## src/rtl/mdu_seq.sv

```systemverilog
// mdu_seq: iterative RV32M multiply/divide unit.
// Runs all eight M-extension operations in a fixed 33-cycle latency and
// returns the result with a write strobe for the register unit.
//
// Ports:
//   CLK, RST       clock, synchronous active-high reset
//   Start, Funct3  request and operation select (sampled when not in CALC)
//   RFrs1, RFrs2   operand A (multiplicand/dividend), operand B
//   rdIn           destination register index
//   Busy, Done     handshake: Busy in CALC/DONE, Done one-cycle result valid
//   Result, rdOut  registered result and latched destination
//   RFWr           register write enable (Done && rdOut != 0)
//
// state | meaning
// IDLE  | waiting for Start
// CALC  | 32 shift/add or restoring-divide steps, then one sign-fix cycle
// DONE  | Result valid for one cycle; a Start here begins the next op
module mdu_seq #(
  parameter int XLEN = 32
) (
  input  logic            CLK,
  input  logic            RST,
  input  logic            Start,
  input  logic [2:0]      Funct3,
  input  logic [XLEN-1:0] RFrs1,
  input  logic [XLEN-1:0] RFrs2,
  input  logic [4:0]      rdIn,
  output logic            Busy,
  output logic            Done,
  output logic [XLEN-1:0] Result,
  output logic [4:0]      rdOut,
  output logic            RFWr
);

  typedef enum logic [1:0] {S_IDLE, S_CALC, S_DONE} state_e;

  state_e            state_q, state_d;
  logic [5:0]        cnt_q;
  logic [2:0]        op_q;
  logic [4:0]        rd_q;
  logic [XLEN-1:0]   a_q, b_q, result_q;
  logic [2*XLEN-1:0] acc_q;
  logic              neg_q;

  logic              accept, steps_done;
  logic              a_sgn, b_sgn, neg_d;
  logic [XLEN-1:0]   a_mag, b_mag;
  logic [XLEN:0]     mul_sum, div_shift, div_diff;
  logic [2*XLEN-1:0] acc_step, prod_fix;
  logic [XLEN-1:0]   quo, rem, res_fix;

  // A request in DONE is accepted so that a held Start gives back-to-back ops.
  assign accept     = Start && (state_q != S_CALC);
  assign steps_done = (cnt_q == 6'd32);

  // Operand conditioning at the accept edge.
  always_comb begin
    a_sgn = RFrs1[XLEN-1] && ((Funct3 == 3'b001) || (Funct3 == 3'b010) ||
                              (Funct3[2] && !Funct3[0]));
    b_sgn = RFrs2[XLEN-1] && ((Funct3 == 3'b001) || (Funct3[2] && !Funct3[0]));
    a_mag = a_sgn ? -RFrs1 : RFrs1;
    b_mag = b_sgn ? -RFrs2 : RFrs2;
    if (!Funct3[2])
      neg_d = a_sgn ^ b_sgn;
    else if (!Funct3[1])
      // A zero divisor must leave the all-ones quotient unsigned.
      neg_d = (a_sgn ^ b_sgn) && (RFrs2 != '0);
    else
      neg_d = a_sgn;
  end

  // One iteration. Multiply: acc = {product_hi, multiplier}, shift right.
  // Divide: acc = {remainder, dividend/quotient}, shift left, quotient in LSB.
  always_comb begin
    mul_sum   = {1'b0, acc_q[2*XLEN-1:XLEN]} + {1'b0, (acc_q[0] ? a_q : '0)};
    div_shift = acc_q[2*XLEN-1:XLEN-1];
    div_diff  = div_shift - {1'b0, b_q};
    acc_step  = acc_q;
    if (!op_q[2])
      acc_step = {mul_sum, acc_q[XLEN-1:1]};
    else if (!div_diff[XLEN])
      acc_step = {div_diff[XLEN-1:0], acc_q[XLEN-2:0], 1'b1};
    else
      acc_step = {div_shift[XLEN-1:0], acc_q[XLEN-2:0], 1'b0};
  end

  // Sign correction and result selection, registered on entry to DONE.
  always_comb begin
    prod_fix = neg_q ? -acc_q : acc_q;
    quo      = acc_q[XLEN-1:0];
    rem      = acc_q[2*XLEN-1:XLEN];
    case (op_q)
      3'b000:         res_fix = acc_q[XLEN-1:0];
      3'b100, 3'b101: res_fix = neg_q ? -quo : quo;
      3'b110, 3'b111: res_fix = neg_q ? -rem : rem;
      default:        res_fix = prod_fix[2*XLEN-1:XLEN];
    endcase
  end

  always_ff @(posedge CLK) begin
    if (RST) state_q <= S_IDLE;
    else     state_q <= state_d;
  end

  always_comb begin
    state_d = state_q;
    case (state_q)
      S_IDLE:  if (Start) state_d = S_CALC;
      S_CALC:  if (steps_done) state_d = S_DONE;
      S_DONE:  state_d = Start ? S_CALC : S_IDLE;
      default: state_d = S_IDLE;
    endcase
  end

  always_comb begin
    Busy   = (state_q != S_IDLE);
    Done   = (state_q == S_DONE);
    RFWr   = Done && (rd_q != 5'd0);
    Result = result_q;
    rdOut  = rd_q;
  end

  always_ff @(posedge CLK) begin
    if (RST) begin
      cnt_q    <= '0;
      op_q     <= '0;
      rd_q     <= '0;
      a_q      <= '0;
      b_q      <= '0;
      acc_q    <= '0;
      neg_q    <= 1'b0;
      result_q <= '0;
    end else if (accept) begin
      cnt_q <= '0;
      op_q  <= Funct3;
      rd_q  <= rdIn;
      a_q   <= a_mag;
      b_q   <= b_mag;
      neg_q <= neg_d;
      acc_q <= Funct3[2] ? {{XLEN{1'b0}}, a_mag} : {{XLEN{1'b0}}, b_mag};
    end else if (state_q == S_CALC) begin
      if (!steps_done) begin
        acc_q <= acc_step;
        cnt_q <= cnt_q + 6'd1;
      end else begin
        result_q <= res_fix;
      end
    end
  end

endmodule

```

## config.mk

```make
export PLATFORM = asap7
export DESIGN_NAME = mdu_seq
export DESIGN_NICKNAME = d
export VERILOG_FILES = /design/src/rtl/mdu_seq.sv
export SDC_FILE = /design/constraint.sdc
export NUM_CORES = 1
export LEC_CHECK = 0
export ABC_CLOCK_PERIOD_IN_PS = 1020
export BUFFER_PORTS_ARGS = -buffer_cell BUFx2_ASAP7_75t_R
export CAP_MARGIN = 20
export CORE_ASPECT_RATIO = 0.9
export CORE_MARGIN = 1.5
export CORE_UTILIZATION = 40
export CORNER = WC
export DETAILED_ROUTE_END_ITERATION = 16
export PLACE_DENSITY = 0.57
export SYNTH_ARGS = -nofsm -noshare
export SYNTH_HDL_FRONTEND = slang
export SYNTH_SLANG_ARGS = --single-unit
```

## constraint.sdc

```tcl
# times in ps, capacitances in fF
create_clock -name CLK -period 1020 [get_ports CLK]
set_input_delay 153 -clock CLK [delete_from_list [all_inputs] [get_ports CLK]]
set_output_delay 153 -clock CLK [all_outputs]
set_load 2 [all_outputs]
```

# Yosys cells after proc, flatten, opt, wreduce, memory -nomap -nowiden
# Index checks and enable logic that the tools add are counted.
[classes]
n_addsub = 8
eq_ne = 13
n_mux = 19
bitwise_logic = 3
n_reduce_logical = 23
[op_table]
columns = ["cell", "count"]
rows = [
  ["two-way mux 64 bit", 6],
  ["two-way mux 32 bit", 6],
  ["negation 32 bit", 4],
  ["one-hot mux 32 bit (3 select lines)", 1],
  ["negation 64 bit", 1],
  ["adder 32 x 32 -> 33 bit", 1],
  ["subtractor 33 x 32 -> 33 bit", 1],
  ["nonzero test 32 bit", 1],
  ["equality test 3 bit, second input constant", 4],
  ["adder 6 x 1 -> 6 bit, second input constant", 1],
  ["equality test 6 bit, second input constant", 1],
  ["logical AND 1 bit", 6],
  ["!= test 2 bit, second input constant", 3],
  ["one-hot mux 2 bit (3 select lines)", 1],
  ["AND reduction 2 bit", 3],
  ["OR reduction 2 bit", 3],
  ["nonzero test 5 bit", 1],
  ["two-way mux 2 bit", 2],
  ["nonzero test 2 bit", 2],
  ["equality test 3 x 1 -> 1 bit, second input constant", 1],
  ["equality test 3 x 2 -> 1 bit, second input constant", 1],
  ["logical NOT 3 bit", 1],
  ["logical OR 1 bit", 3],
  ["two-way mux 1 bit", 3],
  ["8 further kinds", 9],
]
[totals]
reg_bits = 177
in_bits = 75
out_inout_bits = 40
word_cells = 75

# Longest topological paths before layout
# Gate-level depths: netlist of the first run.
[depth]
depth_word = 8
mapped_depth = 19
ltp_nobuf = 13

# Least setup slack after synthesis of the first run
# Ideal clock, no wire load.
[synth_timing]
kind = "register to register"
startpoint = "reg acc_q[0]"
endpoint = "reg acc_q[47]"
setup_time_ps = 27.6
t_arrival_ps = 913.0
required_time_ps = 992.4
setup_slack_ps = 79.4
path_stages_with_launch = 20
path_buffers = 6
period_less_slack_ps = 940.6
cell_sequence = "DFFHQNx1 BUFx2 BUFx2 BUFx2 BUFx2 BUFx2 OR2x2 FAx1 INVx1 AO21x1 OA33x2 AO21x1 AO21x1 AO21x1 OAI22x1 AO221x1 XNOR2x2 NAND2x1 AO32x1 BUFx2"
[synth_between]
elab_chain_len = 6
[synth_lines]
columns = ["element", "line_no", "text"]
rows = [
  ["from (decl)", "42", "logic [2*XLEN-1:0] acc_q;"],
  ["from (signal assigned)", "140", "acc_q <= Funct3[2] ? {{XLEN{1'b0}}, a_mag} : {{XLEN{1'b0}}, b_mag};"],
  ["from (signal assigned)", "143", "acc_q <= acc_step;"],
  ["two-way mux 32 bit", "75", "mul_sum = {1'b0, acc_q[2*XLEN-1:XLEN]} + {1'b0, (acc_q[0] ? a_q : '0)};"],
  ["adder 32 x 32 -> 33 bit", "75", ""],
  ["two-way mux 64 bit", "79", "if (!op_q[2])"],
  ["two-way mux 64 bit", "142", "if (!steps_done) begin"],
  ["two-way mux 64 bit", "141", "end else if (state_q == S_CALC) begin"],
  ["two-way mux 64 bit", "133", "end else if (accept) begin"],
]
# Every way passes these cells. The select of a mux whose other input is x is not followed.
# A chain may end at the register's enable or synchronous reset.

# Worst setup path in the final report of the first run
[layout_timing]
startpoint = "reg acc_q[3]"
endpoint = "reg result_q[20], in the netlist Result[20]"
[layout_between]
elab_chain_len = 3
[layout_lines]
columns = ["element", "line_no", "text"]
rows = [
  ["negation 64 bit or negation 32 bit (tied branches)", "89, 94", ""],
  ["two-way mux 64 bit or two-way mux 32 bit (tied branches)", "89, 94", ""],
  ["one-hot mux 32 bit (3 select lines) *", "92", "case (op_q)"],
  ["to (signal assigned)", "146", "result_q <= res_fix;"],
  ["to (decl)", "41", "logic [XLEN-1:0] a_q, b_q, result_q;"],
]
# Mark *: on every way between the ends. The rest lies on a longest branch, timed or not.

==> results of run 1 <==
## logic make-up after synthesis
kind of cell	count (synthesis)	share of synthesized area (%)
AOI/OAI and AO/OA	732	30.0
xor gates and xnor gates	288	16.9
adders and majority gates	46	2.26
buffers and inverters	417	9.34
DFF	177	18.9
and+or+nand+nor	688	22.7
## placed cells by master, fill, tap and decap left out, types with 16 or more instances in the layout
master,Yosys,layout
DFFHQNx1,177,174
NOR2x1,104,104
BUFx2,243,162
AND2x2,180,180
AO21x1,247,247
MAJx2,44,44
AOI21x1,29,29
AOI211x1,19,19
AO221x1,52,52
OAI21x1,45,45
AND4x1,32,32
AO32x1,39,39
OR2x2,55,55
NAND2x1,132,132
OR3x1,64,64
OA211x2,134,134
XNOR2x2,236,236
INVx1,169,167
BUFx16f,0,16
XOR2x2,51,51
AND3x1,81,81
OA21x2,108,108
## worst min-delay path by stage
stage | from | end | slack (ps) | cells past startpoint
2_1_floorplan | Result[13] | Result[13] | 82 | 1
3_3_place_gp | Result[0] | Result[0] | 87 | 1
3_5_place_dp | Result[13] | Result[13] | 88 | 1
4_1_cts | RST | a_q[26] | 66 | 3
5_1_grt | RST | a_q[26] | 69 | 3
6_report | RST | a_q[26] | 74 | 3
## sequential cells by signal, summed over array words and instances (netlist names)
register	count
neg_q	1
op_q	3
rdOut	5
acc_q	64
a_q	32
state_q	2
cnt_q	6
Result	32
b_q	32
## power groups by stage
| stage | clock [mW] | combinational (mW) | sequential [mW] |
|---|---|---|---|
| after floorplan | 0 | 0.223 | 0.194 |
| after global placement | 0 | 0.246 | 0.205 |
| after detailed placement | 0 | 0.247 | 0.205 |
| after CTS | 0.196 | 0.248 | 0.200 |
| after global routing | 0.202 | 0.259 | 0.202 |
| final | 0.194 | 0.251 | 0.201 |
## per-stage QoR
| stage | hold WS [ps] | worst slack (ps) | cell area (um^2) | util (%) |
|---|---|---|---|---|
| final | 74.2 | 144 | 284 | 42.0 |
| after global placement | 86.9 | 103 | 275 | 40.7 |
| after detailed placement | 87.6 | 99.8 | 275 | 40.7 |
| after global routing | 68.9 | 145 | 284 | 42.0 |
| after CTS | 65.8 | 171 | 284 | 42.0 |
| after floorplan | 82.5 | 79.4 | 274 | - |
## cells in the mapped netlist (all sizes together) (4+ instances only)
library cell	instances
AOI211	19
AOI21	29
OA211	134
AO221	52
NAND2	132
NAND3	4
AND5	8
MAJ	44
NOR2	104
AND3	81
INV	170
AO32	39
OA22	10
XNOR2	237
DFFHQN	177
OR3	66
AO22	11
OAI21	45
OAI22	12
BUF	247
XOR2	51
OR4	16
OR2	56
OA222	10
AND4	32
AND2	180
OR5	7
OA21	108
AO21	247
## layer usage
| layer | GRT usage, % | up-vias | wire [um] |
|---|---|---|---|
| M7 | 0 | - | 0 |
| M1 | - | 8014 | - |
| M5 | 2.14 | 7 | 198 |
| M2 | 27.7 | 12400 | 3350 |
| M4 | 5.94 | 159 | 1220 |
| M6 | 0 | 0 | 2 |
| M3 | 22.6 | 1671 | 3930 |
## cell type report
type,instances,area share [%]
clock buffer,20,2.22
clock inverter,12,0.980
inverter,170,2.64
multi-input combinational,1754,69.1
sequential,177,18.2
tap,228,2.34
timing repair buffer,171,4.53
## worst max-delay path: stages, from the launching register on
cell and delay [ps]:
DFFHQNx1 115, AND5x1 97, AND4x1 75, AND4x1 86, AND5x2 88, AND3x1 97, NOR2x1 71, AND2x2 62
AO21x1 36, OA21x2 39, OR3x1 41, OA211x2 53
==> out/results.tsv, run 1 <==
stage	metric	value	unit
outcome	outcome	finished clean	
setup_path	path_class	reg2reg	
global_route	grt.total_usage	11.9	%
setup_path	r2r_slack	144	ps
synthesis	yosysUniqueCellTypes	49	
floorplan	num_io_pins	115	
route	ant_nets	0	
synthesis	synth_fp_nets	2425	
setup_path	cp_max_fo	9	
timing	finalClockSkew	17.5	ps
route	vias_per_cell	8.80	
floorplan	dieWidth	30.6	um
power_and_ir_drop	swShare	34.5	%
synthesis	ys_seq_elements	177	
floorplan	initial_utilization	40.4	%
place	hpwl	6.75	mm
power_and_ir_drop	ir_worst_vdd	1.38	mV
floorplan	row_count	91	
setup_path	endpoint_kind	flip-flop	
power_and_ir_drop	p_comb_share	38.9	%
global_route	grt_pass1_wl	12.2	mm
finish	layout.nets	2368	
timing	worstMarginPinSlew	271	ps
finish	drive_gt1_share	45.9	%
global_route	grt_max_degree	68	
power_and_ir_drop	clkPwrFrac	30.0	%
worst_hold_path	hold_path_class	in2reg	
place	gp_congestion	0.652	
route	drc	0	
floorplan	die_area	850	um^2
setup_path	critPathLaunch	acc_q[3]	
finish	multiInputGateArea	196	um^2
global_route	grt_overflow	0	
synthesis	synthCells	2348	
timing	setup_violations	0	
setup_path	arrival	988	ps
place	placedCellCount	2500	
setup_path	cp-endpoint	Result[20]	
timing	post-route-period-util	85.9	%
synthesis	yosysWarningCount	1	
clock_network	postCtsSetupRepairBufs	0	
clock_network	post_cts_resized	0	
synthesis	async_reset_ff_share	0	%
floorplan	core	677	um^2
place	port_buffers	114	
timing	slew_headroom	15.4	%
setup_path	cp.required	1132	ps
clock_network	cts_buffer_depth	2	
flow_run	drv_cap	0	
setup_path	start_kind	flip-flop	
clock_network	clkLatencyLatePin	126	ps
synthesis	netlist_area	274	um^2
timing	slew_violations	0	
timing	max_freq	1.14	GHz
clock_network	cts_buffers	17	
clock_network	htree_levels	4	
clock_network	cts_tree	built	
timing	period_needed	876	ps
route	drtIter0Drc	558	
synthesis	ys_seq_area_share	18.9	%
finish	area.sequential	51.7	um^2
timing	rsz0062_at_grt	false	
setup_path	rr_startpoint	acc_q[3]	
setup_path	regToRegEndpoint	Result[20]	
finish	synthToLayoutAreaGrowth	3.90	%
clock_network	cts_root_buffer	BUFx8	
synthesis	synth_top_area_share	18.9	%
synthesis	avgSynthCellArea	0.117	um^2
clock_network	cts_hold_buf	0	
power_and_ir_drop	power.density	2270	nW/um^2
clock_network	clk_pin_slew	23	ps
power_and_ir_drop	p_int	419	uW
clock_network	cts.sinks	177	
power_and_ir_drop	seq_power_share	31.1	%
route	drt-pass1-iter-count	7	
power_and_ir_drop	finalPower	646	uW
setup_path	worstRegToRegCells	11	
floorplan	die_y	27.8	um
timing	report.final.hold_viol_count	0	
timing	tns	0	ps
route	via_count	22300	
synthesis	synth_ff_type	DFFHQNx1	
synthesis	synth.top_cells.by_area	DFFHQNx1 19%, XNOR2x2 14%, AO21x1 7.9%, BUFx2 6.5%, AND2x2 5.8%	
finish	n_antenna_cell	0	
route	wl_per_cell	3.44	um
power_and_ir_drop	p_leak	3780	nW
finish	stdcell_count	2532	
finish	nFillCells	3373	
synthesis	synth.largest_area_cell	DFFHQNx1	
power_and_ir_drop	switching_power	223	uW
route	wl	8.70	mm
global_route	grt_pass1_vias	18800	
No activity file was read; power rests on OpenSTA's default activity.
==> inputs of run 2 (changes only) <==
--- a/config.mk
+++ b/config.mk
@@ -12,6 +12,7 @@
 export CORE_MARGIN = 1.5
 export CORE_UTILIZATION = 40
 export CORNER = WC
+export CTS_BUF_LIST = BUFx2_ASAP7_75t_R
 export DETAILED_ROUTE_END_ITERATION = 16
 export PLACE_DENSITY = 0.57
 export SYNTH_ARGS = -nofsm -noshare
==> out/results.tsv, run 2 (synthesis results as in run 1) <==
stage	metric	value	unit	change
outcome	outcome	finished clean		
setup_path	endpoint_kind	flip-flop		
place	pre_cts_ws	99.8	ps	unchanged
power_and_ir_drop	switching_power	213	uW	-4.3%
clock_network	cts_tree	built		
global_route	grt_pass1_vias	18800		-0.23%
clock_network	clkLatencyLatePin	165	ps	+40 ps
finish	layout.nets	2370		+0.084%
route	m4_length	1.20	mm	-2.2%
route	via_count	22400		+0.57%
setup_path	path_common_cell	AND4x1		
clock_network	htree_levels	4		unchanged
finish	largest_register_ffs	64		unchanged
power_and_ir_drop	finalPower	546	uW	-15%
flow_run	drv_cap	0		unchanged
setup_path	critPathLaunch	acc_q[3]		
finish	finish.utilization	41.3	%	-0.69 points
setup_path	crit_slowest_cell	DFFHQNx1		
floorplan	die_area	850	um^2	unchanged
setup_path	arrival	1044	ps	+56 ps
timing	hold_ws	25.1	ps	-49.1 ps
setup_path	crit_buf_inv	0		unchanged
finish	synthToLayoutAreaGrowth	2.19	%	
power_and_ir_drop	clkPwrFrac	17.4	%	-13 points
timing	post-route-period-util	86.4	%	+0.47 points
finish	multiInputGateArea	196	um^2	unchanged
place	placed_area	275	um^2	unchanged
finish	fin_area	280	um^2	-1.6%
finish	drive_gt1_share	45.9	%	+0.047 points
floorplan	row_count	91		unchanged
route	drt-pass1-iter-count	5		-2
floorplan	dieWidth	30.6	um	unchanged
route	wl	8.71	mm	+0.10%
floorplan	initial_utilization	40.4	%	unchanged
place	placedCellCount	2500		unchanged
clock_network	postCtsSetupRepairBufs	0		unchanged
clock_network	cts_root_buffer	BUFx2		
global_route	grt.total_usage	11.9	%	about the same
clock_network	cts.sinks	177		unchanged
floorplan	core	677	um^2	unchanged
timing	tns	0	ps	unchanged
setup_path	cp.required	1183	ps	+51 ps
power_and_ir_drop	swShare	39.0	%	+4.5 points
clock_network	cts_buffer_depth	2		unchanged
timing	report.final.hold_viol_count	0		unchanged
power_and_ir_drop	p_leak	3670	nW	-3.1%
timing	setup_violations	0		unchanged
power_and_ir_drop	p_int	330	uW	-21%
timing	slew_headroom	15.5	%	+0.084 points
power_and_ir_drop	ir_worst_vdd	0.739	mV	-46%
power_and_ir_drop	power.density	1950	nW/um^2	-14%
power_and_ir_drop	p_comb_share	46.0	%	+7.1 points
setup_path	cp_cell_sequence	AND5x1 -> AND4x1 -> AND4x1 -> AND5x2 -> AND3x1 -> NOR2x1 -> AND2x2 -> AO21x1 -> OA21x2 -> OR3x1 -> OA211x2		
global_route	grt_overflow	0		unchanged
place	hpwl	6.75	mm	unchanged
place	port_buffers	114		unchanged
finish	nFillCells	3379		+0.18%
finish	final_cell_mix	247 x AO21x1, 236 x XNOR2x2, 181 x BUFx2		
finish	area.sequential	51.7	um^2	unchanged
setup_path	rr_startpoint	acc_q[3]		
global_route	grt_max_degree	68		unchanged
clock_network	cts_buffers	17		unchanged
timing	slew_violations	0		unchanged
power_and_ir_drop	seq_power_share	36.6	%	+5.5 points
place	gp_congestion	0.652		unchanged
setup_path	path_delay_family	simple AND/OR/NAND/NOR gates		
timing	max_freq	1.14	GHz	-0.55%
finish	stdcell_count	2534		+0.079%
floorplan	num_io_pins	115		unchanged
route	drc	0		unchanged
clock_network	clk_pin_slew	89	ps	+66 ps
route	drtIter0Drc	657		+18%
global_route	grt_pass1_wl	12.2	mm	about the same
timing	finalClockSkew	19.5	ps	+2.06 ps
timing	period_needed	881	ps	+4.84 ps
timing	worstMarginPinSlew	270	ps	-0.271 ps
setup_path	start_kind	flip-flop		
setup_path	cp_max_fo	9		unchanged
route	wl_per_cell	3.44	um	about the same
floorplan	die_y	27.8	um	unchanged
setup_path	cpPeakStageDelay	133	ps	+18 ps
route	wl_m2	3.38	mm	+1.1%
route	vias_per_cell	8.85		+0.49%
timing	setup_slack	139	ps	-4.85 ps
route	wl_m3	3.93	mm	+0.10%
finish	final_common_cell	AO21x1		
worst_hold_path	hold_path_class	in2reg		
timing	rsz0062_at_grt	false		
finish	top_register	acc_q		
worst_hold_path	hold_start	RFrs2[30]		
setup_path	path_class	reg2reg		
finish	n_antenna_cell	0		unchanged
route	ant_nets	0		unchanged
## run 2: cell types whose count changed in the layout (fill, tap and decap cells not counted), sizes merged
cell  delta
INV      +3
BUF      -1
## run 2: final cells by class
cell class	instances	area share, %
Clock buffer	17	0.443
Inverter	170	2.69
Tap cell	228	2.38
Timing Repair Buffer	173	4.66
Clock inverter	15	1.08
Sequential cell	177	18.5
Multi-Input combinational cell	1754	70.3
## run 2: worst paths after layout
kind / to / slack [ps] / cells after the start
hold reg to reg: Result[16] / 86 / 1
setup reg to reg: Result[20] / 139 / 11
setup / recovery: Result[20] / 139 / 11
hold / removal: b_q[30] / 25 / 3
## run 2: power groups by stage
stage | registers [mW] | logic [mW] | clock network [mW]
floorplan | 0.194 | 0.223 | 0
detailed placement | 0.205 | 0.247 | 0
finish | 0.200 | 0.251 | 0.0951
global placement | 0.205 | 0.246 | 0
global route | 0.201 | 0.259 | 0.102
CTS | 0.199 | 0.248 | 0.0966
## run 2: worst reg2reg max path, delay by kind of cell, from the launching register on
family / cells / stage delay [ps]
AND/OR/NAND/NOR: 8 / 619
flip-flops: 1 / 133
AO/OA/AOI/OAI: 3 / 128
## run 2: repair_timing
item / CTS / global route
hold endpoints to repair: 0 / 2
gates resized for setup: 0 / 0
hold buffers: 0 / 2
## run 2: routing by layer
metal	vias to the layer above	global-route usage, %	part of all wire, %
M1	8017	-	-
M2	12500	27.8	39
M3	1730	22.5	45
M4	147	5.79	14
M5	2	2.21	2.3
M6	2	0	0
M7	-	0	0.011
